**src/rtl/basic_search_scheduler.sv**
```systemverilog
// Sequencer for one basic-layer integer search: loads the current block, staggers
// reference/PE preparation, tags SAD tree outputs with their position and signals done.
module basic_search_scheduler #(
    parameter int unsigned CURR_BEATS  = 16,
    parameter int unsigned REF_PRELOAD = 8,
    parameter int unsigned SEARCH_COLS = 32,
    parameter int unsigned SEARCH_ROWS = 64,
    parameter int unsigned SAD_LAT     = 4
) (
    input  logic         clk,
    input  logic         rst_n,
    input  logic         start,
    input  logic         abort,
    input  logic         curr_valid,
    input  logic [511:0] curr_data,
    output logic         curr_ready,
    output logic [511:0] current_64pixels,
    output logic         ref_begin_prepare,
    output logic         pe_begin_prepare,
    input  logic [4:0]   search_column_count,
    input  logic [6:0]   search_row_count,
    output logic         sad_valid,
    output logic [4:0]   sad_col,
    output logic [6:0]   sad_row,
    output logic         busy,
    output logic         done
);

    localparam logic [4:0] BeatLast  = 5'(CURR_BEATS - 1);
    localparam logic [7:0] PreLast   = 8'(REF_PRELOAD);
    localparam logic [4:0] ColLast   = 5'(SEARCH_COLS - 1);
    localparam logic [6:0] RowLast   = 7'(SEARCH_ROWS - 1);
    localparam logic [3:0] DrainLast = 4'(SAD_LAT - 1);

    typedef enum logic [2:0] {StIdle, StLoad, StPreload, StSearch, StDrain} state_e;

    state_e     state_q;
    logic [4:0] beat_cnt_q;
    logic [7:0] pre_cnt_q;
    logic [3:0] drain_cnt_q;

    logic       kill;
    logic       push_valid;
    logic [4:0] push_col;
    logic [6:0] push_row;

    logic       pipe_valid_q [SAD_LAT];
    logic [4:0] pipe_col_q   [SAD_LAT];
    logic [6:0] pipe_row_q   [SAD_LAT];

    assign kill = abort && (state_q != StIdle);

    always_comb begin
        push_valid = (state_q == StSearch);
        push_col   = push_valid ? search_column_count : '0;
        push_row   = push_valid ? search_row_count : '0;
    end

    // Position tags travel alongside the SAD tree so each result leaves with its origin.
    always_ff @(posedge clk or negedge rst_n) begin
        if (!rst_n) begin
            for (int i = 0; i < int'(SAD_LAT); i++) begin
                pipe_valid_q[i] <= 1'b0;
                pipe_col_q[i]   <= '0;
                pipe_row_q[i]   <= '0;
            end
        end else if (kill) begin
            for (int i = 0; i < int'(SAD_LAT); i++) begin
                pipe_valid_q[i] <= 1'b0;
                pipe_col_q[i]   <= '0;
                pipe_row_q[i]   <= '0;
            end
        end else begin
            pipe_valid_q[0] <= push_valid;
            pipe_col_q[0]   <= push_col;
            pipe_row_q[0]   <= push_row;
            for (int i = 1; i < int'(SAD_LAT); i++) begin
                pipe_valid_q[i] <= pipe_valid_q[i-1];
                pipe_col_q[i]   <= pipe_col_q[i-1];
                pipe_row_q[i]   <= pipe_row_q[i-1];
            end
        end
    end

    assign sad_valid = pipe_valid_q[SAD_LAT-1];
    assign sad_col   = pipe_col_q[SAD_LAT-1];
    assign sad_row   = pipe_row_q[SAD_LAT-1];
    assign busy      = (state_q != StIdle);

    always_ff @(posedge clk or negedge rst_n) begin
        if (!rst_n) begin
            state_q           <= StIdle;
            beat_cnt_q        <= '0;
            pre_cnt_q         <= '0;
            drain_cnt_q       <= '0;
            curr_ready        <= 1'b0;
            current_64pixels  <= '0;
            ref_begin_prepare <= 1'b0;
            pe_begin_prepare  <= 1'b0;
            done              <= 1'b0;
        end else begin
            ref_begin_prepare <= 1'b0;
            pe_begin_prepare  <= 1'b0;
            done              <= 1'b0;
            if (kill) begin
                state_q    <= StIdle;
                curr_ready <= 1'b0;
            end else begin
                unique case (state_q)
                    StIdle: begin
                        if (start && !abort) begin
                            state_q    <= StLoad;
                            beat_cnt_q <= '0;
                            curr_ready <= 1'b1;
                        end
                    end
                    StLoad: begin
                        if (curr_valid && curr_ready) begin
                            current_64pixels <= curr_data;
                            beat_cnt_q       <= beat_cnt_q + 5'd1;
                            if (beat_cnt_q == BeatLast) begin
                                curr_ready        <= 1'b0;
                                state_q           <= StPreload;
                                ref_begin_prepare <= 1'b1;
                                pre_cnt_q         <= 8'd1;
                            end
                        end
                    end
                    StPreload: begin
                        if (pre_cnt_q == PreLast) begin
                            state_q          <= StSearch;
                            pe_begin_prepare <= 1'b1;
                        end else begin
                            pre_cnt_q <= pre_cnt_q + 8'd1;
                        end
                    end
                    StSearch: begin
                        // pe_begin_prepare is high only in the first SEARCH cycle, whose counts
                        // are stale and must not end the search.
                        if (!pe_begin_prepare && search_column_count == ColLast &&
                            search_row_count == RowLast) begin
                            state_q     <= StDrain;
                            drain_cnt_q <= '0;
                        end
                    end
                    StDrain: begin
                        if (done) begin
                            state_q <= StIdle;
                        end else begin
                            drain_cnt_q <= drain_cnt_q + 4'd1;
                            if (drain_cnt_q == DrainLast) begin
                                done <= 1'b1;
                            end
                        end
                    end
                    default: state_q <= StIdle;
                endcase
            end
        end
    end

endmodule

```
**config.mk**
```make
export PLATFORM = asap7
export DESIGN_NAME = basic_search_scheduler
export DESIGN_NICKNAME = d
export VERILOG_FILES = /design/src/rtl/basic_search_scheduler.sv
export SDC_FILE = /design/constraint.sdc
export NUM_CORES = 1
export LEC_CHECK = 0
export ABC_AREA = 1
export BUFFER_PORTS_ARGS = -buffer_cell BUFx4_ASAP7_75t_R
export CAP_MARGIN = 20
export CORE_AREA = 1 1 35 35.2
export CORNER = BC
export CTS_BUF_LIST = BUFx4_ASAP7_75t_R BUFx8_ASAP7_75t_R
export DETAILED_ROUTE_END_ITERATION = 10
export DIE_AREA = 0 0 36 36.2
export PLACE_DENSITY = 0.58
export SKIP_CTS_REPAIR_TIMING = 1
export SYNTH_ARGS = -nofsm -noshare
export SYNTH_HDL_FRONTEND = slang
export SYNTH_SLANG_ARGS = --single-unit
```
**constraint.sdc**
```tcl
# times in ps, capacitances in fF
create_clock -name clk -period 280 [get_ports clk]
set_clock_uncertainty 10 [all_clocks]
set_input_delay 84 -clock clk [delete_from_list [all_inputs] [get_ports clk]]
set_output_delay 84 -clock clk [all_outputs]
set_load 10 [all_outputs]
```
Word-level counts from Yosys, hierarchy flattened
Cells that the tools add are included.

Add/sub/neg operators: 3. Eq/ne operators: 21. Reduce and logical (&&, ||, !) cells: 19. Bitwise gates (word level): 1. Mux-type cells: 39.

Operators by type and width (number): 28-bit two-way mux (1); 8-bit two-way mux (3); 3-bit two-way mux (7); 20-bit two-way mux (1); 8-bit one-hot mux with 2 select lines (1); 1-bit two-way mux (15); 5-bit two-way mux (3); 3-bit inequality test (second input constant) (5); 3-bit one-hot mux with 5 select lines (1); 4-bit two-way mux (3); 4-bit AND reduction (3); 2-bit inequality test (second input constant) (5); 5-bit one-hot mux with 2 select lines (1); 8-bit by 1-bit adder with 8-bit output (second input constant) (1); 8-bit by 4-bit == test with 1-bit output (second input constant) (1); 4-bit one-hot mux with 2 select lines (1); 7-bit by 6-bit == test with 1-bit output (second input constant) (1); 7-bit two-way mux (1); 3-bit by 2-bit == test with 1-bit output (second input constant) (2); 6-bit AND reduction (1); 2-bit nonzero test (3); 3-bit nonzero test (2); 5-bit by 1-bit adder with 5-bit output (second input constant) (1); 5-bit by 4-bit == test with 1-bit output (second input constant) (1); 14 further kinds (19).

Register bits: 588. Input port bits: 529. Word-level logic and storage cells: 104. Output and inout bits: 530.

Longest topological paths before layout
Gate-level depths: netlist of run 1.

Depth in word-level cells: 6. Gate-level depth with buffers: 10.

Worst setup path after synthesis of run 1
Ideal clock, no wire load.

Kind: in2reg. Start: input port curr_valid. End: register current_64pixels[382]. Stages: 8. Slack: 51.8 ps. Arrival: 203.5 ps. Path buffers: 4. Library setup time: 14.6 ps. Cells stage by stage: NAND2x1 -> INVx1 -> AND3x2 -> BUFx12f -> BUFx12f -> BUFx12f -> BUFx12f -> AO21x2.

Cells in the longest elaborated chain, start to end: 2.

RTL lines: start: declaration (line 14) `input logic curr_valid,`; 1-bit logical AND (line 118) `if (curr_valid && curr_ready) begin`; 3-bit AND reduction (no line); end signal: assignment (line 119) `current_64pixels <= curr_data;`; end: declaration (line 17) `output logic [511:0] current_64pixels,`.

No other way between the ends. A chain may end at the register's enable or synchronous reset.

Final worst setup path of run 1
Start: register state_q[1]. End: output port busy.

Cells in the longest elaborated chain, start to end: 1.

RTL lines: start: declaration (line 37) `state_e state_q;`; start signal: assignment (line 92) `state_q <= StIdle;`; start signal: assignment (line 106) `state_q <= StIdle;`; start signal: assignment (line 112) `state_q <= StLoad;`; 3-bit nonzero test (line 88) `assign busy = (state_q != StIdle);`; end: declaration (line 25) `output logic busy,`.

No other way between the ends.

==> results of run 1 <==
metrics by stage:
step           total power [W]  worst slack (ps)  hold slack, ps
5_1_grt                 0.0222             -17.3            3.77
3_5_place_dp            0.0188              10.3            26.0
2_1_floorplan           0.0151              51.9            25.5
3_3_place_gp            0.0188              11.9            25.8
4_1_cts                 0.0217             -45.7           -3.24
6_report                0.0216             -6.61            6.69
Yosys cell counts, drive strengths merged:
| master | n |
|---|---|
| DFFASRHQN | 588 |
| NOR2 | 577 |
| INV | 563 |
| AO21 | 523 |
| BUF | 133 |
| NAND2 | 47 |
| AND2 | 19 |
| OAI21 | 14 |
| AND3 | 7 |
| NAND3 | 6 |
| OA21 | 5 |
| OAI22 | 5 |
| AOI21 | 3 |
| NOR3 | 2 |
| XOR2 | 2 |
| AND4 | 1 |
| OR3 | 1 |
| OR4 | 1 |
| TIEHI | 1 |
| XNOR2 | 1 |
logic make-up after synthesis:
kind of cell / count (synthesis)
flip-flops: 588
other: 1
XOR/XNOR: 3
AND/OR/NAND/NOR: 661
buffers and inverters: 696
AO/OA/AOI/OAI: 550
how the worst max path moves through the flow:
| stage | from | slack [ps] | to | cells past startpoint |
|---|---|---|---|---|
| 6_report | state_q[1] | -7 | busy | 4 |
| 5_1_grt | state_q[1] | -17 | busy | 4 |
| 4_1_cts | state_q[0] | -46 | busy | 4 |
| 3_5_place_dp | curr_valid | 10 | current_64pixels[222] | 8 |
| 3_3_place_gp | curr_valid | 12 | current_64pixels[222] | 8 |
| 2_1_floorplan | curr_valid | 52 | current_64pixels[382] | 8 |
flip-flops by register name, indices dropped and copies added (netlist names):
name and count:
pre_cnt_q 8, sad_row 7, pipe_row_q 21, state_q 3
curr_ready 1, pipe_valid_q 3, beat_cnt_q 5, done 1
current_64pixels 512, sad_col 5, sad_valid 1, pipe_col_q 15
pe_begin_prepare 1, drain_cnt_q 4, ref_begin_prepare 1
final cells by class:
class                           count  area share [%]
Clock buffer                      119            3.53
Clock inverter                     10           0.132
Inverter                          563            4.64
Multi-Input combinational cell   1214            20.5
Sequential cell                   588            41.9
Tap cell                          316            1.73
Tie cell                          588            4.84
Timing Repair Buffer             1170            22.7
routing by layer:
metal  track usage [%]  share of wire, %  vias up
M3                18.0                40     2124
M2                21.8                34    15000
M1                   -                 -    10200
M6                   0             0.025        2
M5                6.16                10       10
M4                7.80                16      774
M7                   0                 0        -
worst max-delay path, delay by kind of cell (launching register included):
family	cells	cell delay, ps
AND/OR/NAND/NOR	2	33
buffers and inverters	2	25
flip-flops	1	59
power breakdown:
group / internal [W] / switching [W]
registers: 0.00532 / 0.00118
logic: 0.00459 / 0.00767
clock network: 0.00171 / 0.00118
total: 0.0116 / 0.0100
layout by cell type, fill, tap and decap left out, types with 2 or more instances in the layout:
cell type / instances
NAND2x2: 2
INVx1: 561
INVx2: 4
INVx3: 8
BUFx4: 1084
OAI21x1: 14
AO21x1: 493
BUFx8: 91
AND2x2: 19
NAND3x1: 5
NOR2x2: 2
AOI21x1: 3
AND3x1: 6
NAND2x1: 45
BUFx3: 66
OA21x2: 5
DFFASRHQNx1: 588
BUFx6f: 47
NOR3x1: 2
TIEHIx1: 588
XOR2x2: 2
NOR2x1: 575
AO21x2: 30
OAI22x1: 5
==> impl_metrics.toml, run 1 <==
[floorplanning]
rows = 126
initial_core_util_pct = 32.2
io_pins = 1059
die-area_um2 = 1300
die_h_um = 36.2
core_um2 = 1160
die_x_um = 36

[route]
wl_m3_um = 4730
final_antenna_net_count = 0
viasPerCell = 6.16
num_vias = 28100
m2_length_um = 3990
dr.pass1.iters = 4
detail_route.wirelength_um = 11800
wl_per_cell_um = 2.59
drt_first_iter_violations = 822
drc_errors = 0
m4_length_um = 1940

[worst_setup_path]
worst_ep_required_time_ps = 186
r2r_cells = 8
crit_chain = "NAND2x2 > NOR2x2 > INVx2 > BUFx6f"
slowest_delay_ps = 59
critPathSlowestCell = "DFFASRHQNx1"
arrival_ps = 193
end_kind = "output pin"
worstSetupPathType = "reg -> out"
r2r_end = "current_64pixels[222]"
crit_fanout = 5
startpoint_type = "flop"
worstReg2RegStart = "state_q[1]"
r2r_slack_ps = 8

[cts]
cts_tree = "built"
numCtsBuffers = 73
clockBufferDepth = 3
clock_latency_ps = 72
cts.sinks = 588
path_clk_slew_ps = 12
ctsHtreeMaxLevel = 3
root_buffer = "BUFx8"

[sta]
period_share_pct = 102
tightest_slew_ps = 236
hold_viol = 0
fin_crit_ps = 287
maxSlewViolCount = 0
worst_slack_ps = -6.61
relSlewSlack_pct = 26.1
fmax_mhz = 3490
rsz0062_at_grt = "true"
setup_violations = 1
setup_tns_ps = -6.61

[yosys]
synthTopCellsByArea = "DFFASRHQNx1 60%, NOR2x1 14%, AO21x1 12%"
synth_comb_area_leader = "simple AND/OR/NAND/NOR gates"
yosysWarningCount = 1
synth_top_area_share_pct = 59.9
synthAdderAreaFrac_pct = 0
yosysSeqAreaShare_pct = 59.9
syn_area_per_cell_um2 = 0.149
yosys.area_share.simple_pct = 15.8
ys_seq_elements = 588
syn_inst = 2499
synth.distinct_cells = 29
synthesis.area_um2 = 372
synth_xor_area_share_pct = 0.129
synth_compound_area_share_pct = 13.3
synth_area_leader_cell = "DFFASRHQNx1"

[cells_and_area]
drive_above_1_share_pct = 32.1
postLayoutCellArea_um2 = 531
fin_util_pct = 46.0
fin_nets = 4727
regArea_um2 = 223
syn2layout_area_growth_pct = 42.7
diodes = 0
fill_cells = 6001
multi_input_comb_area_um2 = 109
stdcell_count = 4568

[placed_design]
hpwl_um = 9590
dp.cells = 4431
io_buffer_count = 1058
dpl_cell_area_um2 = 511
gp_congestion = 0.601

[worst_hold_path]
hold_class = "in -> async"

[power]
vdd_drop_max_v = 0.00795
p_per_area_nw_per_um2 = 40700
p_leak_nw = 260

[outcome]
status = "finished with violations"
failed_checks = "negative setup slack"

[global_routing]
grt_max_degree = 65
grt-ovfl-total = 0
grt.total_usage_pct = 10.7
grt_pass1_wl_um = 16700
grt_pass1_vias = 25300

[run]
maxCapViolCount = 0
(Power assumes the default switching activity.)
==> run 2, diff against run 1 <==
--- a/config.mk
+++ b/config.mk
@@ -8,12 +8,13 @@
 export ABC_AREA = 1
 export BUFFER_PORTS_ARGS = -buffer_cell BUFx4_ASAP7_75t_R
 export CAP_MARGIN = 20
-export CORE_AREA = 1 1 35 35.2
+export CORE_AREA = 1 1 35.5 35.7
 export CORNER = BC
 export CTS_BUF_LIST = BUFx4_ASAP7_75t_R BUFx8_ASAP7_75t_R
 export DETAILED_ROUTE_END_ITERATION = 10
-export DIE_AREA = 0 0 36 36.2
-export PLACE_DENSITY = 0.58
+export DIE_AREA = 0 0 36.5 36.7
+export GPL_ROUTABILITY_DRIVEN = 0
+export PLACE_DENSITY = 0.57
 export SKIP_CTS_REPAIR_TIMING = 1
 export SYNTH_ARGS = -nofsm -noshare
 export SYNTH_HDL_FRONTEND = slang
==> run 2 against run 1 <==
  * The run now ends clean
  * Cell area up 0.21%
  * Sequential share of layout area down 0.087 points
  * Worst hold slack better by 8.0 ps
==> impl_metrics.toml, run 2 (same netlist as run 1, synthesis figures left out) <==
[cts]
root_buffer = "BUFx8"
cts.sinks = 588
cts_tree = "built"
path_clk_slew_ps = 12
ctsHtreeMaxLevel = 3
clockBufferDepth = 3
numCtsBuffers = 73
clock_latency_ps = 71

[route]
num_vias = 28100
dr.pass1.iters = 4
m4_length_um = 1840
drc_errors = 0
detail_route.wirelength_um = 11800
wl_m3_um = 4660
drt_first_iter_violations = 580
final_antenna_net_count = 0
viasPerCell = 6.15
wl_per_cell_um = 2.58
m2_length_um = 4020

[global_routing]
grt_pass1_vias = 25100
grt-ovfl-total = 0
grt_pass1_wl_um = 16600
grt_max_degree = 76
grt.total_usage_pct = 10.3

[placed_design]
io_buffer_count = 1058
dp.cells = 4429
hpwl_um = 9530
dpl_cell_area_um2 = 512

[worst_setup_path]
critPathSlowestCell = "DFFASRHQNx1"
end_kind = "output pin"
r2r_end = "current_64pixels[15]"
crit_chain = "NAND2x2 > NOR2x2 > INVx2 > BUFx6f"
slowest_delay_ps = 48
worstSetupPathType = "reg -> out"
worst_ep_required_time_ps = 186
worstReg2RegStart = "state_q[1]"
r2r_slack_ps = 18
arrival_ps = 176
cp_top_family = "flip-flops"
crit_fanout = 3
startpoint_type = "flop"
critPathBufInv = 2
r2r_cells = 8

[cells_and_area]
syn2layout_area_growth_pct = 43.0
layout_common_cells = "1,077 x BUFx4, 588 x DFFASRHQNx1, 588 x TIEHIx1, 575 x NOR2x1, 561 x INVx1"
final_common_cell = "BUFx4"
fin_util_pct = 44.7
postLayoutCellArea_um2 = 533
reg_top3 = "current_64pixels: 512 flops, pipe_row_q: 21 flops, pipe_col_q: 15 flops"
fin_nets = 4722
fill_cells = 6123
stdcell_count = 4566
diodes = 0
top_register = "current_64pixels"
drive_above_1_share_pct = 32.0
largest_reg_flops = 512

[sta]
period_share_pct = 96.3
whs_ps = 14.7
relSlewSlack_pct = 24.2
fin_crit_ps = 270
setup_violations = 0
fmax_mhz = 3710
maxSlewViolCount = 0
rsz0062_at_grt = "true"
tightest_slew_ps = 243
setup_tns_ps = 0
hold_viol = 0

[power]
p_int_w = 0.0116
p_comb_share_pct = 56.7
p_leak_nw = 262
power_frac_clock_pct = 13.4
pwr-share-seq_pct = 30.0
switching_share_pct = 46.3
power.switching_w = 0.0100
p_per_area_nw_per_um2 = 40700
vdd_drop_max_v = 0.00777

[floorplanning]
die-area_um2 = 1340
core_um2 = 1190
io_pins = 1059
initial_core_util_pct = 31.3
die_h_um = 36.7
die_x_um = 36.5
rows = 128

[worst_hold_path]
hold_class = "in -> async"

[outcome]
status = "finished, final reports clean"

[run]
maxCapViolCount = 0
==> run 2: cell types whose count changed in the layout (fill, tap and decap cells not counted), sizes merged <==
cell	change
BUF	-8
INV	+1
==> run 2: worst max-delay path by stage <==
stage	start	cells past startpoint	end
after global placement	curr_valid	8	current_64pixels[31]
after floorplan	curr_valid	8	current_64pixels[382]
after detailed placement	curr_valid	8	current_64pixels[23]
final	state_q[1]	4	busy
after global routing	state_q[2]	4	busy
after CTS	state_q[0]	4	busy
==> run 2: through the flow <==
step	setup WS, ps	total power (W)
after CTS	-45.2	0.0217
after floorplan	51.9	0.0151
after global routing	-2.07	0.0222
after detailed placement	8.73	0.0188
after global placement	8.25	0.0188
final	10.3	0.0217
==> run 2: routing by layer <==
layer / track usage, % / up-vias / share of wire, %
M7: 0 / - / 0
M6: 0 / 0 / 0.0085
M5: 6.34 / 12 / 11
M4: 6.93 / 803 / 16
M3: 17.0 / 2147 / 40
M2: 21.7 / 14900 / 34
M1: - / 10200 / -
==> run 2: layout make-up <==
cell class	instances	area, um2	share of cell area [%]
Sequential cell	588	223	41.9
Timing Repair Buffer	1165	122	22.8
Multi-Input combinational cell	1214	109	20.4
Tie cell	588	25.7	4.83
Inverter	563	24.7	4.63
Clock buffer	116	18.8	3.52
Tap cell	321	9.36	1.76
Clock inverter	11	0.787	0.148
==> run 2: power groups by stage <==
stage	Clock (W)	Sequential, W	Combinational, W
after global placement	0	0.00656	0.0122
after floorplan	0	0.00639	0.00867
after global routing	0.00304	0.00658	0.0126
after detailed placement	0	0.00655	0.0123
final	0.00290	0.00649	0.0123
after CTS	0.00293	0.00650	0.0123
